This design was run with modified .lib files in place of the original ASAP7 PDK's. Gate delays, capacitances and power were changed (see the excerpt below), so these are not the results of the original ASAP7. The PDK's .lef, .gds and wire RC files are unchanged.

--- src/rtl/fetch_sequencer.sv ---
`default_nettype none
`timescale 1ns/1ps
// ============================================================================
//  Module      : fetch_sequencer
//  Description : Control FSM for instruction fetch and PC update in the 8-bit
//                core. It drives the PC controls and the instruction-memory
//                handshake, latches the opcode and operand, resolves jumps,
//                and hands one instruction at a time to the execute stage.
//  Revision    : 1.0  initial release
// ============================================================================
module fetch_sequencer #(
    parameter int ADDR_W  = 8,
    parameter int TIMEOUT = 16
) (
    input  logic              clock,
    input  logic              reset,
    input  logic              run,
    input  logic [ADDR_W-1:0] pc_value,
    output logic              pc_reset,
    output logic              pc_load,
    output logic              pc_inc,
    output logic [ADDR_W-1:0] pc_target,
    output logic              mem_req,
    output logic [ADDR_W-1:0] mem_addr,
    input  logic              mem_ack,
    input  logic [7:0]        mem_rdata,
    output logic [7:0]        ir,
    output logic [7:0]        operand,
    output logic              exec_start,
    input  logic              exec_done,
    input  logic              flag_z,
    input  logic              flag_c,
    output logic              halted,
    output logic              fault
);

    // ------------------------------------------------------------------------
    // Constants
    // ------------------------------------------------------------------------
    // The wait counter only has to reach TIMEOUT-1: the cycle in which it sits
    // at that value without an ack is the TIMEOUT-th wait cycle.
    localparam int                 c_CNT_W      = (TIMEOUT > 1) ? $clog2(TIMEOUT) : 1;
    localparam bit                 c_TIMEOUT_EN = (TIMEOUT > 0);
    localparam logic [c_CNT_W-1:0] c_WAIT_LAST  = c_CNT_W'((TIMEOUT > 0) ? (TIMEOUT - 1) : 0);

    localparam logic [3:0] c_ST_PCRST   = 4'd0;
    localparam logic [3:0] c_ST_IDLE    = 4'd1;
    localparam logic [3:0] c_ST_FETCH   = 4'd2;
    localparam logic [3:0] c_ST_DECODE  = 4'd3;
    localparam logic [3:0] c_ST_OPFETCH = 4'd4;
    localparam logic [3:0] c_ST_OPNEXT  = 4'd5;
    localparam logic [3:0] c_ST_EXEC    = 4'd6;   // exec_start cycle
    localparam logic [3:0] c_ST_EXWAIT  = 4'd7;   // waiting for exec_done
    localparam logic [3:0] c_ST_HALT    = 4'd8;
    localparam logic [3:0] c_ST_FAULT   = 4'd9;

    localparam logic [1:0] c_CLS_EXEC = 2'b00;
    localparam logic [1:0] c_CLS_IMM  = 2'b01;
    localparam logic [1:0] c_CLS_JUMP = 2'b10;
    localparam logic [1:0] c_CLS_MISC = 2'b11;
    localparam logic [7:0] c_OP_HLT   = 8'hFF;

    // ------------------------------------------------------------------------
    // Registers and wires
    // ------------------------------------------------------------------------
    logic [3:0]         r_state;
    logic [3:0]         w_next_state;
    logic               r_started;     // low for the first cycle after reset
    logic [7:0]         r_ir;
    logic [7:0]         r_operand;
    logic [ADDR_W-1:0]  r_pc_target;
    logic [c_CNT_W-1:0] r_wait_cnt;

    logic [1:0]         w_class;
    logic               w_is_halt;
    logic               w_jump_take;
    logic               w_timeout;
    logic               w_in_memwait;
    logic [3:0]         w_boundary;

    assign w_class      = r_ir[7:6];
    assign w_is_halt    = (r_ir == c_OP_HLT);
    assign w_in_memwait = (r_state == c_ST_FETCH) || (r_state == c_ST_OPFETCH);
    assign w_timeout    = c_TIMEOUT_EN && (r_wait_cnt == c_WAIT_LAST);
    assign w_boundary   = run ? c_ST_FETCH : c_ST_IDLE;

    // Jump condition selected by the low opcode bits, using the live flags
    always_comb begin
        w_jump_take = 1'b0;
        case (r_ir[1:0])
            2'b00:   w_jump_take = 1'b1;
            2'b01:   w_jump_take = flag_z;
            2'b10:   w_jump_take = flag_c;
            default: w_jump_take = !flag_z;
        endcase
    end

    // ------------------------------------------------------------------------
    // State register
    // ------------------------------------------------------------------------
    // Hold the FSM state; reset aborts whatever is in flight
    always_ff @(posedge clock or posedge reset) begin
        if (reset) begin
            r_state <= c_ST_PCRST;
        end else begin
            r_state <= w_next_state;
        end
    end

    // Delay the PC clear by one edge so that every output is 0 while reset is
    // held and pc_reset is a full clock cycle after reset is released
    always_ff @(posedge clock or posedge reset) begin
        if (reset) begin
            r_started <= 1'b0;
        end else begin
            r_started <= 1'b1;
        end
    end

    // ------------------------------------------------------------------------
    // Next-state logic
    // ------------------------------------------------------------------------
    // Sequence fetch, decode, operand fetch, PC update and execute handoff
    always_comb begin
        w_next_state = r_state;
        case (r_state)
            c_ST_PCRST: begin
                if (r_started) begin
                    w_next_state = c_ST_IDLE;
                end
            end
            c_ST_IDLE: begin
                if (run) begin
                    w_next_state = c_ST_FETCH;
                end
            end
            c_ST_FETCH: begin
                // An ack in the final wait cycle takes priority over the timeout
                if (mem_ack) begin
                    w_next_state = c_ST_DECODE;
                end else if (w_timeout) begin
                    w_next_state = c_ST_FAULT;
                end
            end
            c_ST_DECODE: begin
                case (w_class)
                    c_CLS_EXEC: w_next_state = c_ST_EXEC;
                    c_CLS_IMM,
                    c_CLS_JUMP: w_next_state = c_ST_OPFETCH;
                    default:    w_next_state = w_is_halt ? c_ST_HALT : w_boundary;
                endcase
            end
            c_ST_OPFETCH: begin
                if (mem_ack) begin
                    w_next_state = c_ST_OPNEXT;
                end else if (w_timeout) begin
                    w_next_state = c_ST_FAULT;
                end
            end
            c_ST_OPNEXT: begin
                w_next_state = (w_class == c_CLS_IMM) ? c_ST_EXEC : w_boundary;
            end
            c_ST_EXEC: begin
                // exec_done is not looked at in the start cycle itself
                w_next_state = c_ST_EXWAIT;
            end
            c_ST_EXWAIT: begin
                if (exec_done) begin
                    w_next_state = w_boundary;
                end
            end
            c_ST_HALT:  w_next_state = c_ST_HALT;
            c_ST_FAULT: w_next_state = c_ST_FAULT;
            default:    w_next_state = c_ST_PCRST;
        endcase
    end

    // ------------------------------------------------------------------------
    // Output decode
    // ------------------------------------------------------------------------
    // Decode control outputs from the registered state; the only input term is
    // the jump condition, which picks pc_load versus pc_inc in OPNEXT
    always_comb begin
        pc_reset   = (r_state == c_ST_PCRST) && r_started;
        pc_load    = 1'b0;
        pc_inc     = 1'b0;
        mem_req    = w_in_memwait;
        exec_start = (r_state == c_ST_EXEC);
        halted     = (r_state == c_ST_HALT);
        fault      = (r_state == c_ST_FAULT);
        if (r_state == c_ST_DECODE) begin
            pc_inc = 1'b1;
        end else if (r_state == c_ST_OPNEXT) begin
            if ((w_class == c_CLS_JUMP) && w_jump_take) begin
                pc_load = 1'b1;
            end else begin
                pc_inc = 1'b1;
            end
        end
    end

    // The address bus is forced to 0 whenever no read is requested, which keeps
    // every output at 0 during reset regardless of the external PC
    assign mem_addr  = mem_req ? pc_value : '0;
    assign pc_target = r_pc_target;
    assign ir        = r_ir;
    assign operand   = r_operand;

    // ------------------------------------------------------------------------
    // Datapath latches
    // ------------------------------------------------------------------------
    // Capture opcode in FETCH and operand/jump target in OPFETCH on mem_ack
    always_ff @(posedge clock or posedge reset) begin
        if (reset) begin
            r_ir        <= 8'h00;
            r_operand   <= 8'h00;
            r_pc_target <= '0;
        end else begin
            if ((r_state == c_ST_FETCH) && mem_ack) begin
                r_ir <= mem_rdata;
            end
            if ((r_state == c_ST_OPFETCH) && mem_ack) begin
                r_operand   <= mem_rdata;
                r_pc_target <= ADDR_W'(mem_rdata);
            end
        end
    end

    // Count unacknowledged request cycles; any other cycle clears the count,
    // so it always starts from 0 on entry to FETCH or OPFETCH
    always_ff @(posedge clock or posedge reset) begin
        if (reset) begin
            r_wait_cnt <= '0;
        end else if (w_in_memwait && !mem_ack) begin
            r_wait_cnt <= r_wait_cnt + 1'b1;
        end else begin
            r_wait_cnt <= '0;
        end
    end

endmodule
`default_nettype wire
--- config.mk ---
export PLATFORM = asap7
export DESIGN_NAME = fetch_sequencer
export DESIGN_NICKNAME = d
export VERILOG_FILES = /design/src/rtl/fetch_sequencer.sv
export SDC_FILE = /design/constraint.sdc
export NUM_CORES = 1
export LEC_CHECK = 0
export BC_NLDM_LIB_FILES = /design/modified/asap7sc7p5t_AO_RVT_FF_nldm_211120.lib /design/modified/asap7sc7p5t_INVBUF_RVT_FF_nldm_220122.lib /design/modified/asap7sc7p5t_OA_RVT_FF_nldm_211120.lib /design/modified/asap7sc7p5t_SIMPLE_RVT_FF_nldm_211120.lib /design/modified/asap7sc7p5t_SEQ_RVT_FF_nldm_220123.lib
export BUFFER_PORTS_ARGS = -buffer_cell BUFx2_ASAP7_75t_R
export CORE_ASPECT_RATIO = 0.7
export CORE_MARGIN = 2.5
export CORE_UTILIZATION = 52
export CORNER = BC
export CTS_BUF_LIST = BUFx8_ASAP7_75t_R
export DETAILED_ROUTE_END_ITERATION = 8
export PLACE_DENSITY_LB_ADDON = 0.25
export SLEW_MARGIN = 20
export SYNTH_ARGS = -nofsm -noshare
export SYNTH_HDL_FRONTEND = slang
export SYNTH_SLANG_ARGS = --single-unit
--- constraint.sdc ---
# times in ps, capacitances in fF
create_clock -name clock -period 260 [get_ports clock]
set_input_delay 39 -clock clock [delete_from_list [all_inputs] [get_ports clock]]
set_output_delay 39 -clock clock [all_outputs]
set_load 2 [all_outputs]
--- asap7_excerpts/config.mk ---
# Excerpt of asap7/config.mk
# The design's config.mk overrides what is set with ?=.
export DONT_USE_CELLS          = *x1p*_ASAP7* *xp*_ASAP7*
export DONT_USE_CELLS          += SDF* ICG*
export PLACE_DENSITY ?= 0.60
export MIN_ROUTING_LAYER       ?= M2
export MIN_CLK_ROUTING_LAYER   ?= M4
export MAX_ROUTING_LAYER       ?= M7
--- asap7_excerpts/tech.lef ---
# Excerpt of asap7/lef/asap7_tech_1x_201209.lef
LAYER M1
  TYPE ROUTING ;
  DIRECTION VERTICAL ;
  PITCH 0.036 ;
  WIDTH 0.018 ;
END M1
LAYER M2
  TYPE ROUTING ;
  DIRECTION HORIZONTAL ;
  WIDTH 0.018 ;
  PITCH 0.045 0.036 ;
END M2
LAYER M3
  TYPE ROUTING ;
  DIRECTION VERTICAL ;
  PITCH 0.036 ;
  WIDTH 0.018 ;
END M3
LAYER M4
  TYPE ROUTING ;
  DIRECTION HORIZONTAL ;
  PITCH 0.048 ;
  WIDTH 0.024 ;
END M4
LAYER M5
  TYPE ROUTING ;
  DIRECTION VERTICAL ;
  PITCH 0.048 ;
  WIDTH 0.024 ;
END M5
LAYER M6
  TYPE ROUTING ;
  DIRECTION HORIZONTAL ;
  PITCH 0.064 ;
  WIDTH 0.032 ;
END M6
LAYER M7
  TYPE ROUTING ;
  DIRECTION VERTICAL ;
  PITCH 0.064 ;
  WIDTH 0.032 ;
  TYPE ROUTING ;
  DIRECTION VERTICAL ;
END M7
# Excerpt of asap7/lef/asap7sc7p5t_28_R_1x_220121a.lef
SITE asap7sc7p5t
  CLASS CORE ;
  SIZE 0.054 BY 0.270 ;
END asap7sc7p5t
--- asap7_excerpts/setRC.tcl ---
# Excerpt of asap7/setRC.tcl
# Resistance in kohm and capacitance in fF, per um of wire. Final timing uses extracted values instead.
set_layer_rc -layer M2 -resistance 4.62311E-02 -capacitance 1.84542E-01
set_layer_rc -layer M3 -resistance 3.63251E-02 -capacitance 1.53955E-01
set_layer_rc -layer M4 -resistance 2.03083E-02 -capacitance 1.89434E-01
set_layer_rc -layer M5 -resistance 1.93005E-02 -capacitance 1.71593E-01
set_layer_rc -layer M6 -resistance 1.18619E-02 -capacitance 1.76146E-01
set_layer_rc -layer M7 -resistance 1.25311E-02 -capacitance 1.47030E-01
set_wire_rc -signal -resistance 3.23151E-02 -capacitance 1.73323E-01
set_wire_rc -clock -resistance 5.13971E-02 -capacitance 1.44549E-01
--- asap7_excerpts/modified/cells.lib ---
/* modified .lib: these are not the original PDK's values */
/* Excerpt of the modified library that the flow read. Cells: for some kinds of gate, the type with
   the most instances after synthesis (run 1). Some cells of the worst setup path after synthesis
   (run 1) are included. Delay tables are given for some arcs of that path, cut to the rows and
   columns near its slews and loads. The other tables are samples, cut to their first index points.
   All files have the units and conditions of the first. Other cells, attributes and tables are
   omitted. */
/* /design/modified/asap7sc7p5t_AO_RVT_FF_nldm_211120.lib (modified) */
library (asap7sc7p5t_AO_RVT_FF_nldm_211120) {
  delay_model : table_lookup;
  capacitive_load_unit (1,ff);
  leakage_power_unit : "1pW";
  time_unit : "1ps";
  voltage_unit : "1V";
  nom_voltage : 0.77;
  lu_table_template (delay_template_7x7_x1) {
    variable_1 : input_net_transition;
    variable_2 : total_output_net_capacitance;
  }
  cell (AO21x1_ASAP7_75t_R) {
    area : 0.08748;
    leakage_power () {
      value : 48.3889;
    }
    pin (Y) {
      direction : output;
      function : "(A1 * A2) + (B)";
      max_capacitance : 46.08;
      timing () {
        related_pin : "A1";
        timing_sense : positive_unate;
        timing_type : combinational;
        cell_rise (delay_template_7x7_x1) {
          index_1 ("5, 10, 20");
          index_2 ("0.72, 1.44, 2.88");
          values ( \
            "17.5969, 20.8431, 26.6576", \
            "18.8498, 22.1014, 27.9082", \
            "20.9243, 24.2354, 30.1039" \
          );
        }
      }
    }
    pin (A1) {
      direction : input;
      capacitance : 0.533207;
    }
    pin (A2) {
      direction : input;
      capacitance : 0.545389;
    }
    pin (B) {
      direction : input;
      capacitance : 0.545638;
    }
  }
}
/* /design/modified/asap7sc7p5t_INVBUF_RVT_FF_nldm_220122.lib (modified) */
library (asap7sc7p5t_INVBUF_RVT_FF_nldm_211120) {
  lu_table_template (delay_template_7x7_x1) {
    variable_1 : input_net_transition;
    variable_2 : total_output_net_capacitance;
  }
  power_lut_template (power_template_7x7_x1) {
    variable_1 : input_transition_time;
    variable_2 : total_output_net_capacitance;
  }
  cell (BUFx2_ASAP7_75t_R) {
    area : 0.0729;
    leakage_power () {
      value : 31.3123;
    }
    pin (Y) {
      direction : output;
      function : "A";
      max_capacitance : 92.16;
    }
    pin (A) {
      direction : input;
      capacitance : 0.68091;
    }
  }
  cell (BUFx3_ASAP7_75t_R) {
    area : 0.08748;
    pin (Y) {
      direction : output;
      function : "A";
      max_capacitance : 92.16;
      timing () {
        related_pin : "A";
        timing_sense : positive_unate;
        timing_type : combinational;
        cell_rise (delay_template_7x7_x1) {
          index_1 ("20, 40, 80");
          index_2 ("5.76, 11.52, 23.04");
          values ( \
            "25.0851, 31.56, 44.2135", \
            "29.5944, 36.1828, 48.7802", \
            "35.5087, 42.1222, 54.7953" \
          );
        }
      }
    }
    pin (A) {
      direction : input;
      capacitance : 0.818345;
    }
  }
  cell (BUFx4f_ASAP7_75t_R) {
    area : 0.11664;
    pin (Y) {
      direction : output;
      function : "A";
      max_capacitance : 184.32;
      timing () {
        related_pin : "A";
        timing_sense : positive_unate;
        timing_type : combinational;
        cell_fall (delay_template_7x7_x1) {
          index_1 ("20, 40, 80, 160");
          index_2 ("2.88, 5.76, 11.52");
          values ( \
            "21.6059, 24.2487, 28.9013", \
            "27.2097, 30.042, 34.8337", \
            "35.0513, 38.1211, 43.1373", \
            "45.9835, 49.3581, 54.6875" \
          );
        }
      }
    }
    pin (A) {
      direction : input;
      capacitance : 1.28614;
    }
  }
  cell (INVx1_ASAP7_75t_R) {
    area : 0.04374;
    leakage_power () {
      value : 15.9819;
    }
    pin (Y) {
      direction : output;
      function : "!A";
      max_capacitance : 46.08;
      timing () {
        related_pin : "A";
        timing_sense : negative_unate;
        timing_type : combinational;
        cell_rise (delay_template_7x7_x1) {
          index_1 ("5, 10");
          index_2 ("0.72, 1.44, 2.88");
          values ( \
            "7.20728, 9.94776, 15.314", \
            "9.2583, 12.2814, 17.6235" \
          );
        }
      }
      internal_power () {
        related_pin : "A";
        rise_power (power_template_7x7_x1) {
          index_1 ("5, 10, 20");
          index_2 ("0.72, 1.44, 2.88");
          values ( \
            "0.229488, 0.236351, 0.241983", \
            "0.220957, 0.225088, 0.229269", \
            "0.223937, 0.225551, 0.226897" \
          );
        }
      }
    }
    pin (A) {
      direction : input;
      capacitance : 0.711065;
    }
  }
}
/* /design/modified/asap7sc7p5t_OA_RVT_FF_nldm_211120.lib (modified) */
library (asap7sc7p5t_OA_RVT_FF_nldm_211120) {
  lu_table_template (delay_template_7x7_x1) {
    variable_1 : input_net_transition;
    variable_2 : total_output_net_capacitance;
  }
  power_lut_template (power_template_7x7_x1) {
    variable_1 : input_transition_time;
    variable_2 : total_output_net_capacitance;
  }
  cell (OA21x2_ASAP7_75t_R) {
    area : 0.10206;
    leakage_power () {
      value : 66.3001;
    }
    pin (Y) {
      direction : output;
      function : "(A1 * B) + (A2 * B)";
      max_capacitance : 92.16;
      timing () {
        related_pin : "A1";
        timing_sense : positive_unate;
        timing_type : combinational;
        cell_rise (delay_template_7x7_x1) {
          index_1 ("5, 10");
          index_2 ("1.44, 2.88, 5.76");
          values ( \
            "17.6737, 20.5333, 25.4315", \
            "19.3252, 22.1854, 27.0798" \
          );
        }
      }
      internal_power () {
        related_pin : "B";
        when : "(!A1 * A2)";
        rise_power (power_template_7x7_x1) {
          index_1 ("5, 10, 20");
          index_2 ("1.44, 2.88, 5.76");
          values ( \
            "0.278586, 0.291478, 0.305845", \
            "0.271016, 0.283053, 0.298183", \
            "0.264914, 0.273527, 0.278833" \
          );
        }
      }
    }
    pin (A1) {
      direction : input;
      capacitance : 0.556521;
    }
    pin (A2) {
      direction : input;
      capacitance : 0.583641;
    }
    pin (B) {
      direction : input;
      capacitance : 0.572689;
    }
  }
}
/* /design/modified/asap7sc7p5t_SIMPLE_RVT_FF_nldm_211120.lib (modified) */
library (asap7sc7p5t_SIMPLE_RVT_FF_nldm_250407) {
  lu_table_template (delay_template_7x7) {
    variable_1 : input_net_transition;
    variable_2 : total_output_net_capacitance;
  }
  cell (AND2x2_ASAP7_75t_R) {
    area : 0.08748;
    pin (Y) {
      direction : output;
      function : "(A * B)";
      max_capacitance : 92.16;
      timing () {
        related_pin : "B";
        timing_sense : positive_unate;
        timing_type : combinational;
        cell_rise (delay_template_7x7) {
          index_1 ("10, 20, 40");
          index_2 ("1.44, 2.88, 5.76");
          values ( \
            "17.4481, 20.1736, 24.8949", \
            "20.3547, 23.0788, 27.8225", \
            "24.198, 26.9772, 31.776" \
          );
        }
      }
    }
    pin (A) {
      direction : input;
      capacitance : 0.503319;
    }
    pin (B) {
      direction : input;
      capacitance : 0.51354;
    }
  }
  cell (AND3x1_ASAP7_75t_R) {
    area : 0.08748;
    cell_leakage_power : 36.1101;
    leakage_power () {
      value : 36.1101;
    }
    pin (Y) {
      direction : output;
      function : "(A * B * C)";
      max_capacitance : 46.08;
      timing () {
        related_pin : "C";
        timing_sense : positive_unate;
        timing_type : combinational;
        cell_rise (delay_template_7x7) {
          index_1 ("5, 10");
          index_2 ("1.44, 2.88, 5.76");
          values ( \
            "21.5159, 26.3687, 35.0879", \
            "22.2407, 27.0962, 35.807" \
          );
        }
      }
    }
    pin (A) {
      direction : input;
      capacitance : 0.581457;
    }
    pin (B) {
      direction : input;
      capacitance : 0.545078;
    }
    pin (C) {
      direction : input;
      capacitance : 0.574421;
    }
  }
  cell (NAND2x1_ASAP7_75t_R) {
    area : 0.08748;
    cell_leakage_power : 50.3857;
    leakage_power () {
      value : 50.3857;
    }
    pin (Y) {
      direction : output;
      function : "(!A) + (!B)";
      max_capacitance : 46.08;
      timing () {
        related_pin : "A";
        timing_sense : negative_unate;
        timing_type : combinational;
        cell_rise (delay_template_7x7) {
          index_1 ("5, 10");
          index_2 ("0.72, 1.44, 2.88");
          values ( \
            "9.07328, 11.4159, 15.9697", \
            "10.991, 13.3476, 17.9324" \
          );
        }
      }
    }
    pin (A) {
      direction : input;
      capacitance : 1.14372;
    }
    pin (B) {
      direction : input;
      capacitance : 1.14538;
    }
  }
  cell (NOR2x1_ASAP7_75t_R) {
    area : 0.08748;
    cell_leakage_power : 23.8539;
    leakage_power () {
      value : 23.8539;
    }
    pin (Y) {
      direction : output;
      function : "(!A * !B)";
      max_capacitance : 46.08;
      timing () {
        related_pin : "A";
        timing_sense : negative_unate;
        timing_type : combinational;
        cell_rise (delay_template_7x7) {
          index_1 ("5, 10");
          index_2 ("0.72, 1.44");
          values ( \
            "9.19834, 11.7593", \
            "10.8506, 13.4933" \
          );
        }
      }
    }
    pin (A) {
      direction : input;
      capacitance : 1.04586;
    }
    pin (B) {
      direction : input;
      capacitance : 1.06002;
    }
  }
  cell (OR2x2_ASAP7_75t_R) {
    area : 0.08748;
    cell_leakage_power : 51.2635;
    leakage_power () {
      value : 51.2635;
    }
    pin (Y) {
      direction : output;
      function : "(A) + (B)";
      max_capacitance : 92.16;
      timing () {
        related_pin : "A";
        timing_sense : positive_unate;
        timing_type : combinational;
        cell_rise (delay_template_7x7) {
          index_1 ("5, 10");
          index_2 ("1.44, 2.88");
          values ( \
            "13.4267, 15.6407", \
            "14.8937, 17.102" \
          );
        }
      }
    }
    pin (A) {
      direction : input;
      capacitance : 0.62579;
    }
    pin (B) {
      direction : input;
      capacitance : 0.623526;
    }
  }
  cell (TIEHIx1_ASAP7_75t_R) {
    area : 0.04374;
    cell_leakage_power : 0.56215;
    leakage_power () {
      value : 0.56215;
    }
    pin (H) {
      direction : output;
      function : "1";
    }
  }
  cell (XOR2x2_ASAP7_75t_R) {
    area : 0.16038;
    cell_leakage_power : 100.941;
    leakage_power () {
      value : 100.941;
    }
    pin (Y) {
      direction : output;
      function : "(A * !B) + (!A * B)";
      max_capacitance : 92.16;
      timing () {
        related_pin : "B";
        timing_sense : non_unate;
        timing_type : combinational;
        cell_rise (delay_template_7x7) {
          index_1 ("10, 20, 40");
          index_2 ("1.44, 2.88");
          values ( \
            "23.3607, 25.7764", \
            "26.0841, 28.4976", \
            "30.1586, 32.5614" \
          );
        }
      }
    }
    pin (A) {
      direction : input;
      capacitance : 1.18503;
    }
    pin (B) {
      direction : input;
      capacitance : 1.28727;
    }
  }
}
/* /design/modified/asap7sc7p5t_SEQ_RVT_FF_nldm_220123.lib (modified) */
library (asap7sc7p5t_SEQ_RVT_FF_nldm_220123) {
  lu_table_template (delay_template_7x7) {
    variable_1 : input_net_transition;
    variable_2 : total_output_net_capacitance;
  }
  power_lut_template (passive_power_template_7x1) {
    variable_1 : input_transition_time;
  }
  cell (DFFASRHQNx1_ASAP7_75t_R) {
    area : 0.37908;
    leakage_power () {
      value : 80.0818;
    }
    pin (QN) {
      direction : output;
      function : "IQN";
      max_capacitance : 46.08;
      timing () {
        related_pin : "CLK";
        timing_sense : non_unate;
        timing_type : rising_edge;
        cell_fall (delay_template_7x7) {
          index_1 ("5, 10, 20");
          index_2 ("2.88, 5.76");
          values ( \
            "75.7457, 91.3516", \
            "78.2371, 93.8383", \
            "82.7805, 98.3826" \
          );
        }
      }
    }
    pin (CLK) {
      direction : input;
      capacitance : 0.503152;
      internal_power () {
        when : "(!D * !RESETN * !SETN * !QN)";
        rise_power (passive_power_template_7x1) {
          index_1 ("5, 10");
          values ( \
            "0.50175, 0.49449" \
          );
        }
      }
    }
    pin (D) {
      direction : input;
      capacitance : 0.623429;
    }
    pin (RESETN) {
      direction : input;
      capacitance : 0.802909;
    }
    pin (SETN) {
      direction : input;
      capacitance : 1.16446;
    }
    ff (IQN,IQNN) {
      clear : "!SETN";
      clocked_on : "CLK";
      next_state : "!D";
      preset : "!RESETN";
    }
  }
}
The following results are with the modified .lib, not the original.
; Use of the excerpt's cells after synthesis (run 1)
[synth_cells_by_type]
columns = cell, count, area_um2
row1 = INVx1, 28, 1.225
row2 = DFFASRHQNx1, 25, 9.477
row3 = OA21x2, 20, 2.041
row4 = AND3x1, 14, 1.225
row5 = AND2x2, 11, 0.962
row6 = NAND2x1, 11, 0.962
row7 = OR2x2, 8, 0.700
row8 = BUFx2, 8, 0.583
row9 = BUFx3, 7, 0.612
row10 = AO21x1, 4, 0.350
row11 = NOR2x1, 4, 0.350
row12 = XOR2x2, 3, 0.481
row13 = BUFx4f, 1, 0.117
row14 = TIEHIx1, 1, 0.044
row15 = other types (14), 32, 3.485
row16 = total, 177, 22.614

; Cell delays on the worst setup path before layout (run 1)
; OpenSTA, ideal clock, no wires.
[synth_launch]
path_type = register to output
launch_clk_at_ps = 0.0
[synth_arcs]
columns = cell, arc, edge_in_out, in_slew_ps, load_fF, arc_delay_ps, t_out_ps
row1 = DFFASRHQNx1, CLK -> QN, rise -> fall, 0.0, 3.99, 79.2, 79.2
row2 = BUFx4f, A -> Y, fall -> fall, 52.0, 7.11, 33.6, 112.8
row3 = XOR2x2, B -> Y, fall -> rise, 16.8, 1.29, 25.0, 137.8
row4 = AND3x1, C -> Y, rise -> rise, 8.0, 2.45, 25.4, 163.2
row5 = BUFx3, A -> Y, rise -> rise, 20.9, 6.65, 26.3, 189.4
row6 = AND2x2, B -> Y, rise -> rise, 20.4, 2.00, 21.5, 210.9
[synth_capture]
arrival_ps = 210.9
required_time_ps = 221.0
path_slack_ps = 10.1

The following results are with the modified .lib, not the original.
==> results of run 1 <==
-- logic make-up (layout without fill, tap and decap cells) --
group	count (synthesis)	in the layout	synth area share [%]
simple gates	66	67	26.7
flops	25	25	41.9
compound gates	35	35	16.6
xor+xnor	4	4	2.84
other cells	1	26	0.193
buf+inv	46	119	11.7
-- cell type report --
type                       instances  area, sq um  share of cell area (%)
tie                               26         1.14                    3.47
inverter                          30         1.40                    4.26
clock inverter                     1       0.0583                   0.178
timing repair buffer              85         7.71                    23.5
sequential                        25         9.48                    28.9
multi-input combinational        106         11.4                    34.7
tap                               38         1.11                    3.38
clock buffer                       3        0.525                    1.60
-- power by group through the flow --
stage	combinational, mW	sequential, mW	clock (mW)
floorplan	0.516	0.377	0
global placement	0.713	0.382	0
detailed placement	0.717	0.383	0
CTS	0.886	0.377	0.146
global route	0.975	0.379	0.150
finish	0.948	0.377	0.146
-- registers in the layout, indices dropped and copies added, names as in the netlist --
| name | flops |
|---|---|
| r_state | 4 |
| r_started | 1 |
| ir | 8 |
| pc_target | 8 |
| r_wait_cnt | 4 |
-- timing repair --
item                       CTS  global route
setup buffers                9             5
pin swaps                   11             8
cloned                       2             0
resized for setup           42            12
hold endpoints to repair     0             0
hold buffers                 0             0
setup endpoints to repair   15            21
-- Yosys cell counts, drive strengths merged, types with 5 or more instances --
cell type / count
INV: 30
BUF: 16
AND2: 11
AND3: 14
OA21: 20
OR3: 5
NAND2: 11
OR2: 8
AND4: 6
DFFASRHQN: 25
OR4: 6
-- per-layer routing --
metal / wire, microns / vias to the layer above / part of all wire [%]
M7: 0 / - / 0
M6: 0 / 0 / 0
M1: - / 750 / -
M2: 201 / 1054 / 32
M4: 100 / 49 / 16
M5: 44 / 0 / 7.0
M3: 285 / 199 / 45
-- per-stage QoR --
step,power [mW],worst slack (ps)
finish,1.47,-18.7
global route,1.50,-22.6
CTS,1.41,-22.8
detailed placement,1.10,-1.78
global placement,1.10,2.69
floorplan,0.893,10.1
-- worst max path at each step --
stage	start	to	slack [ps]	depth (start not counted)
finish	r_state[2]	mem_addr[7]	-19	5
global route	ir[1]	pc_inc	-23	5
CTS	r_state[1]	mem_addr[2]	-23	5
detailed placement	r_state[1]	mem_addr[2]	-2	5
global placement	r_state[1]	mem_addr[1]	3	5
floorplan	r_state[2]	mem_addr[0]	10	5
-- critical path: stages (launching register included) --
cell	delay [ps]
DFFASRHQNx1	80
BUFx6f	29
XOR2x2	27
AND3x4	27
AND2x4	17
BUFx6f	15
==> results.py, run 1 <==
metrics = {
    "outcome": {
        "status": "finished, violations left",
        "violations": "setup timing",
    },
    "power_and_ir_drop": {
        "powerDensity_nw_per_um2": 44800,
        "intPower_mw": 1.05,
        "peakVddDrop_mv": 13.6,
        "power_switching_mw": 0.418,
        "clock_power_share_pct": 9.9,
        "sequentialPowerShare_pct": 25.6,
        "p_leak_nw": 9.60,
        "swShare_pct": 28.4,
        "p_comb_share_pct": 64.4,
    },
    "layout": {
        "fin_cells": 314,
        "layout_commonest_cell": "BUFx2",
        "drive_gt1_share_pct": 52.9,
        "finish.net_count": 300,
        "utilization_pct": 81.7,
        "syn_to_final_growth_pct": 45.1,
        "antennaDiodeCount": 0,
        "fill_cells": 173,
        "final_area_sq_um": 32.8,
        "final_cell_mix": "49 x BUFx2, 26 x INVx1, 26 x TIEHIx1, 25 x DFFASRHQNx1, 20 x OA21x2",
    },
    "logic_synthesis": {
        "ys.flop_type": "DFFASRHQNx1",
        "synthArstFlopShare_pct": 100,
        "synth-seq-cells": 25,
        "synth_area_leaders": "DFFASRHQNx1 42%, OA21x2 9.0%, AND3x1 5.4%",
        "synth_top_area_share_pct": 41.9,
        "syn_inst": 177,
        "synth_cell_type_count": 28,
        "yosysWarningCount": 1,
        "syn_area_sq_um": 22.6,
        "yosysTopAreaCell": "DFFASRHQNx1",
        "yosysSeqAreaShare_pct": 41.9,
        "syn_area_per_cell_sq_um": 0.128,
    },
    "clock_tree": {
        "clock_latency_ps": 44,
        "numClockSinks": 25,
        "cts.clk_slew.worst_paths_ps": 16,
        "cts_tree": "built",
        "htreeDepth": 1,
        "clock_path_buffers": 2,
        "cts_buffers": 3,
        "cts_root_buf": "BUFx8",
    },
    "setup_path": {
        "critPathRequiredTime_ps": 221,
        "worstPathArrival_ps": 240,
        "path_max_fanout": 6,
        "cp-end-kind": "primary output",
        "r2r_start": "r_state[1]",
        "r2r_slack_ps": -7,
        "worst_setup_path_start_kind": "flop",
        "r2r_cells": 6,
        "crit-reg2reg-capture": "r_state[1]",
        "crit_type": "flop to primary output",
    },
    "worst_hold_path": {
        "hold_depth": 2,
        "hp-class": "input pin to flop",
        "worstHoldStart": "mem_rdata[5]",
        "whs_endpoint": "ir[5]",
    },
    "placement": {
        "place_congestion": 0.561,
        "hpwlAfterDp_microns": 469,
        "port-buffer-count": 61,
        "dpl_cell_area_sq_um": 29.0,
        "place_inst": 295,
    },
    "floorplan": {
        "initial_core_util_pct": 56.3,
        "core_area_sq_um": 40.2,
        "rows": 19,
        "num_io_pins": 62,
        "die_w_microns": 12.9,
        "die_h_microns": 10.5,
        "die_area_sq_um": 135,
    },
    "route": {
        "detail_route.vias_per_cell": 6.54,
        "wire_per_inst_microns": 2.01,
        "totalWireLength_microns": 631,
        "vias": 2052,
        "drt_iter0_drc": 79,
        "drc_errors": 0,
        "first_pass_iters": 4,
        "detail-route-antenna-nets": 0,
    },
    "sta": {
        "whs_ps": 6.14,
        "slew_headroom_pct": 77.6,
        "clock_skew_ps": 1.96,
        "fin_crit_sh_pct": 107,
        "setup_viol": 15,
        "max_freq_mhz": 3590,
        "rsz0062_at_grt": "yes",
        "timing.final.max_slew_violations": 0,
        "hold_violations": 0,
        "worst_slack_ps": -18.7,
        "worst_slew_pin_slew_ps": 71.7,
        "tns_ps": -212,
        "period_needed_ps": 279,
    },
    "global_routing": {
        "grt_use_m3_pct": 10.2,
        "globalRouteTotalUtil_pct": 5.38,
        "busiest_layer": "M2",
        "grt_pass1_vias": 1781,
        "grt_overflow": 0,
        "grt_max_degree": 26,
        "use_m2_pct": 10.6,
        "grt_use_m4_pct": 3.42,
        "grt_pass1_wl_microns": 934,
    },
    "job": {
        "drv_cap": 0,
    },
}
No activity file was read; power rests on OpenSTA's default activity.
==> run 2, diff against run 1 <==
==> constraint.sdc (replaced) <==
# times in ps, capacitances in fF
create_clock -name clock -period 260 [get_ports clock]
set_input_delay 0 -clock clock [delete_from_list [all_inputs] [get_ports clock]]
set_output_delay 0 -clock clock [all_outputs]
set_load 2 [all_outputs]
The following results are with the modified .lib, not the original.
==> run 2 against run 1 <==
Effect of this change:
- the flow now finishes without violations
- clock power about the same
- via count rose by 0.63%
- sequential power is 2% lower
- die area unchanged
- clock-buffer cell count unchanged
- critical path depth is the same
- worst setup slack improved by 26 ps
- total power shrank 11%
- design area down 2.3%
- combinational power is 17% lower
- wire length shrank 0.63%
==> results.py, run 2 (synthesis results as in run 1) <==
metrics = {
    "outcome": {
        "status": "complete, no violations",
    },
    "sta": {
        "timing.final.max_slew_violations": 0,
        "slew_headroom_pct": 31.8,
        "worst_slew_pin_slew_ps": 218,
        "whs_ps": 6.93,
        "period_needed_ps": 253,
        "hold_violations": 0,
        "tns_ps": 0,
        "setup_viol": 0,
        "worst_slack_ps": 7.45,
        "clock_skew_ps": 2.09,
        "max_freq_mhz": 3960,
        "fin_crit_sh_pct": 97.1,
        "rsz0062_at_grt": "no",
    },
    "route": {
        "vias": 2065,
        "totalWireLength_microns": 627,
        "first_pass_iters": 4,
        "detail-route-antenna-nets": 0,
        "drt_iter0_drc": 65,
        "wire_per_inst_microns": 1.88,
        "detail_route.vias_per_cell": 6.18,
        "drc_errors": 0,
    },
    "power_and_ir_drop": {
        "powerDensity_nw_per_um2": 40600,
        "peakVddDrop_mv": 11.5,
        "clock_power_share_pct": 11.2,
        "intPower_mw": 0.921,
        "p_comb_share_pct": 60.5,
        "sequentialPowerShare_pct": 28.3,
        "swShare_pct": 29.3,
        "p_leak_nw": 8.45,
        "finalPower_mw": 1.30,
        "power_switching_mw": 0.381,
    },
    "layout": {
        "drive_gt1_share_pct": 55.1,
        "antennaDiodeCount": 0,
        "layout_commonest_cell": "BUFx2",
        "syn_to_final_growth_pct": 41.8,
        "finish.net_count": 320,
        "final_cell_mix": "89 x BUFx2, 28 x INVx1, 26 x TIEHIx1, 25 x DFFASRHQNx1, 20 x OA21x2",
        "utilization_pct": 79.9,
    },
    "clock_tree": {
        "numClockSinks": 25,
        "cts_root_buf": "BUFx8",
        "cts_buffers": 3,
        "cts.clk_slew.worst_paths_ps": 16,
        "cts_tree": "built",
        "clock_path_buffers": 2,
        "htreeDepth": 1,
        "clock_latency_ps": 44,
    },
    "floorplan": {
        "die_area_sq_um": 135,
        "rows": 19,
        "initial_core_util_pct": 56.3,
        "core_area_sq_um": 40.2,
        "die_h_microns": 10.5,
        "die_w_microns": 12.9,
        "num_io_pins": 62,
    },
    "job": {
        "drv_cap": 0,
    },
    "setup_path": {
        "worst_setup_path_start_kind": "flop",
        "cp-end-kind": "flop",
        "worstPathArrival_ps": 276,
        "critPathRequiredTime_ps": 283,
        "path_max_fanout": 16,
        "crit_type": "flop to flop",
    },
    "global_routing": {
        "grt_overflow": 0,
        "grt_pass1_wl_microns": 957,
        "use_m2_pct": 11.0,
        "globalRouteTotalUtil_pct": 5.45,
        "grt_use_m4_pct": 3.83,
        "grt_use_m3_pct": 10.1,
        "grt_max_degree": 26,
        "grt_pass1_vias": 1867,
        "busiest_layer": "M2",
    },
    "worst_hold_path": {
        "hp-class": "input pin to async pin",
    },
    "placement": {
        "port-buffer-count": 61,
        "hpwlAfterDp_microns": 465,
        "place_congestion": 0.568,
        "dp_slack_ps": 22.8,
    },
}
run 2: repair_timing:
| item | 4_1_cts | 5_1_grt |
|---|---|---|
| setup buffers | 2 | 4 |
| endpoints found under the hold margin | 45 | 0 |
| endpoints found under the setup margin | 8 | 9 |
| hold buffers | 28 | 0 |
| gates resized for setup | 0 | 2 |
| pin swaps | 0 | 0 |
| cloned | 0 | 1 |
run 2: through the flow:
stage | std cells | cell area [sq um]
6_report | 334 | 32.1
5_1_grt | 334 | 32.1
4_1_cts | 329 | 31.6
3_5_place_dp | 295 | 28.8
3_3_place_gp | 295 | 28.8
2_1_floorplan | 202 | 23.7
run 2: area by class of cell:
type / count / area, sq um
Tap cell: 38 / 1.11
Inverter: 30 / 1.34
Tie cell: 26 / 1.14
Clock inverter: 1 / 0.0583
Fill cell: 199 / 8.09
Sequential cell: 25 / 9.48
Timing Repair Buffer: 106 / 7.98
Multi-Input combinational cell: 105 / 10.5
Clock buffer: 3 / 0.525
run 2: power groups by stage:
stage | Combinational [mW] | Sequential (mW) | Clock [mW]
floorplan | 0.516 | 0.377 | 0
global placement | 0.718 | 0.374 | 0
detailed placement | 0.722 | 0.375 | 0
CTS | 0.755 | 0.368 | 0.147
global route | 0.817 | 0.371 | 0.151
finish | 0.788 | 0.369 | 0.146
run 2: worst max-delay path, stage by stage (launching register included):
cell         delay [ps]
DFFASRHQNx1          73
BUFx3                26
BUFx3                24
OR4x1                62
NAND2x1              22
OA21x2               20
run 2: worst paths after layout:
| check | from | endpoint | slack, ps | depth (start not counted) |
|---|---|---|---|---|
| worst max-delay path | r_state[1] | ir[7] | 7 | 5 |
| worst max register to register | r_state[1] | ir[7] | 7 | 5 |
| worst min-delay path | reset | r_wait_cnt[1] | 7 | 3 |
| min in group clock | run | r_state[0] | 9 | 5 |
| worst min register to register | r_wait_cnt[2] | r_wait_cnt[2] | 73 | 2 |
| max in group asynchronous | reset | ir[1] | 213 | 3 |
run 2: metal layers:
metal	share of wire, %	wire length, microns
M2	32	199
M3	46	288
M4	16	100
M5	6.2	39
M6	0	0
M7	0	0
==> run 3, diff against run 2 <==
--- a/config.mk
+++ b/config.mk
@@ -9,9 +9,8 @@
 export BUFFER_PORTS_ARGS = -buffer_cell BUFx2_ASAP7_75t_R
 export CORE_ASPECT_RATIO = 0.7
 export CORE_MARGIN = 2.5
-export CORE_UTILIZATION = 52
+export CORE_UTILIZATION = 46
 export CORNER = BC
-export CTS_BUF_LIST = BUFx8_ASAP7_75t_R
 export DETAILED_ROUTE_END_ITERATION = 8
 export PLACE_DENSITY_LB_ADDON = 0.25
 export SLEW_MARGIN = 20
==> constraint.sdc (replaced) <==
# times in ps, capacitances in fF
create_clock -name clock -period 220 [get_ports clock]
set_input_delay 0 -clock clock [delete_from_list [all_inputs] [get_ports clock]]
set_output_delay 0 -clock clock [all_outputs]
set_load 2 [all_outputs]
The following results are with the modified .lib, not the original.
==> run 3 against run 2 <==
Effect of this change:
- the flow now finishes with violations (setup timing)
- sequential power grew 15%
- wire length rose by 12%
- sequential share of layout area decreased by 3.4 points
- register-to-register slack worse by 41 ps
- core utilization is 0.96 points higher
- final cell count up 10%
- critical path depth is 2 higher
- die area grew 7.3%
- design area increased by 13%
- non-clock buffer count is 31 higher
- critical path type is now flop to primary output
- critical endpoint is now mem_addr[4]
- largest cell class is now buffers
==> results.py, run 3 (synthesis results as in run 1) <==
metrics = {
    "layout": {
        "register_area_sq_um": 9.48,
        "layout_commonest_cell": "BUFx2",
        "drive_gt1_share_pct": 61.0,
        "multiInputGateArea_sq_um": 11.0,
        "fill_cells": 224,
        "final_area_sq_um": 36.3,
        "final_cell_mix": "85 x BUFx2, 40 x BUFx3, 27 x INVx1, 26 x TIEHIx1, 25 x DFFASRHQNx1",
        "finish.net_count": 352,
        "antennaDiodeCount": 0,
        "syn_to_final_growth_pct": 60.5,
        "fin_cells": 368,
    },
    "route": {
        "wl_m2_microns": 222,
        "drt_iter0_drc": 80,
        "detail_route.vias_per_cell": 6.14,
        "wire_per_inst_microns": 1.92,
        "m4_length_microns": 110,
        "totalWireLength_microns": 705,
        "first_pass_iters": 4,
        "drc_errors": 0,
        "detail-route-antenna-nets": 0,
        "route.m3.wl_microns": 328,
        "vias": 2258,
        "top_layer_used": "M5",
    },
    "outcome": {
        "status": "finished, violations left",
        "violations": "setup timing",
    },
    "placement": {
        "dp_slack_ps": -6.17,
        "place_congestion": 0.545,
        "hpwlAfterDp_microns": 494,
        "port-buffer-count": 61,
        "dpl_cell_area_sq_um": 30.8,
        "place_inst": 314,
    },
    "power_and_ir_drop": {
        "finalPower_mw": 1.83,
        "peakVddDrop_mv": 17.4,
        "powerDensity_nw_per_um2": 50500,
        "p_leak_nw": 10.3,
    },
    "floorplan": {
        "die_h_microns": 10.9,
        "initial_core_util_pct": 50.4,
        "rows": 20,
        "die_area_sq_um": 145,
        "core_area_sq_um": 44.9,
        "num_io_pins": 62,
        "die_w_microns": 13.4,
    },
    "clock_tree": {
        "cts_buffers": 3,
        "htreeDepth": 1,
        "clock_latency_ps": 47,
        "cts_root_buf": "BUFx2",
        "clock_path_buffers": 2,
        "cts_tree": "built",
        "cts.clk_slew.worst_paths_ps": 40,
        "numClockSinks": 25,
    },
    "sta": {
        "timing.final.max_slew_violations": 0,
        "worst_slew_pin_slew_ps": 73.7,
        "slew_headroom_pct": 77.0,
        "setup_viol": 39,
        "max_freq_mhz": 3850,
        "rsz0062_at_grt": "yes",
        "worst_slack_ps": -39.8,
        "clock_skew_ps": 4.75,
        "fin_crit_sh_pct": 118,
        "hold_violations": 0,
        "tns_ps": -962,
        "period_needed_ps": 260,
    },
    "global_routing": {
        "grt_pass1_wl_microns": 1050,
        "grt_max_degree": 26,
        "grt_overflow": 0,
        "grt_pass1_vias": 2011,
        "globalRouteTotalUtil_pct": 5.59,
    },
    "setup_path": {
        "r2r_cells": 8,
        "r2r_start": "r_state[2]",
        "path_max_fanout": 7,
        "worst_setup_path_start_kind": "flop",
        "worstPathArrival_ps": 260,
        "critPathRequiredTime_ps": 220,
        "crit-reg2reg-capture": "r_state[3]",
        "crit_type": "flop to primary output",
        "cp-end-kind": "primary output",
        "r2r_slack_ps": -33,
    },
    "worst_hold_path": {
        "hp-class": "input pin to async pin",
    },
    "job": {
        "drv_cap": 0,
    },
}
run 3: layout make-up:
cell class,instances,area share (%)
multi-input combinational,105,30.4
inverter,30,3.86
clock buffer,4,1.00
tap,40,3.21
sequential,25,26.1
timing repair buffer,137,32.1
tie,26,3.13
timing repair inverter,1,0.201
run 3: timing repair:
item	4_1_cts	5_1_grt
endpoints found under the hold margin	48	0
gates resized for setup	30	9
hold buffers	31	0
setup buffers	14	3
pin swaps	11	7
endpoints found under the setup margin	38	39
cloned	1	1
run 3: routing by layer:
layer  GRT usage [%]  vias up
M5              2.11        0
M3              10.8      197
M1                 -      852
M7                 0        -
M2              11.2     1164
M4              3.26       45
M6                 0        0
run 3: worst max-delay path by stage:
| stage | from | endpoint | slack (ps) | cells past startpoint |
|---|---|---|---|---|
| 2_1_floorplan | r_state[0] | r_state[1] | -23 | 5 |
| 3_3_place_gp | r_state[0] | r_state[1] | -4 | 5 |
| 3_5_place_dp | r_state[0] | r_state[1] | -6 | 5 |
| 4_1_cts | r_state[2] | mem_addr[4] | -38 | 7 |
| 5_1_grt | r_state[2] | mem_addr[0] | -45 | 7 |
| 6_report | r_state[2] | mem_addr[4] | -40 | 7 |
run 3: critical path: stages (launching register included):
cell and delay, ps:
DFFASRHQNx1 74, BUFx3 24, BUFx6f 16, XOR2x2 23, AND3x4 25, BUFx6f 19
AND2x4 15, BUFx6f 14
run 3: metrics by stage:
stage,utilization (%),hold slack (ps)
2_1_floorplan,-,0.819
3_3_place_gp,68.6,16.7
3_5_place_dp,68.6,16.8
4_1_cts,79.6,2.24
5_1_grt,80.8,3.31
6_report,80.8,3.98
run 3: power by group:
part | total (mW) | internal (mW) | switching [mW]
clock | 0.119 | 0.0648 | 0.0544
combinational | 1.29 | 0.867 | 0.423
sequential | 0.424 | 0.387 | 0.0369
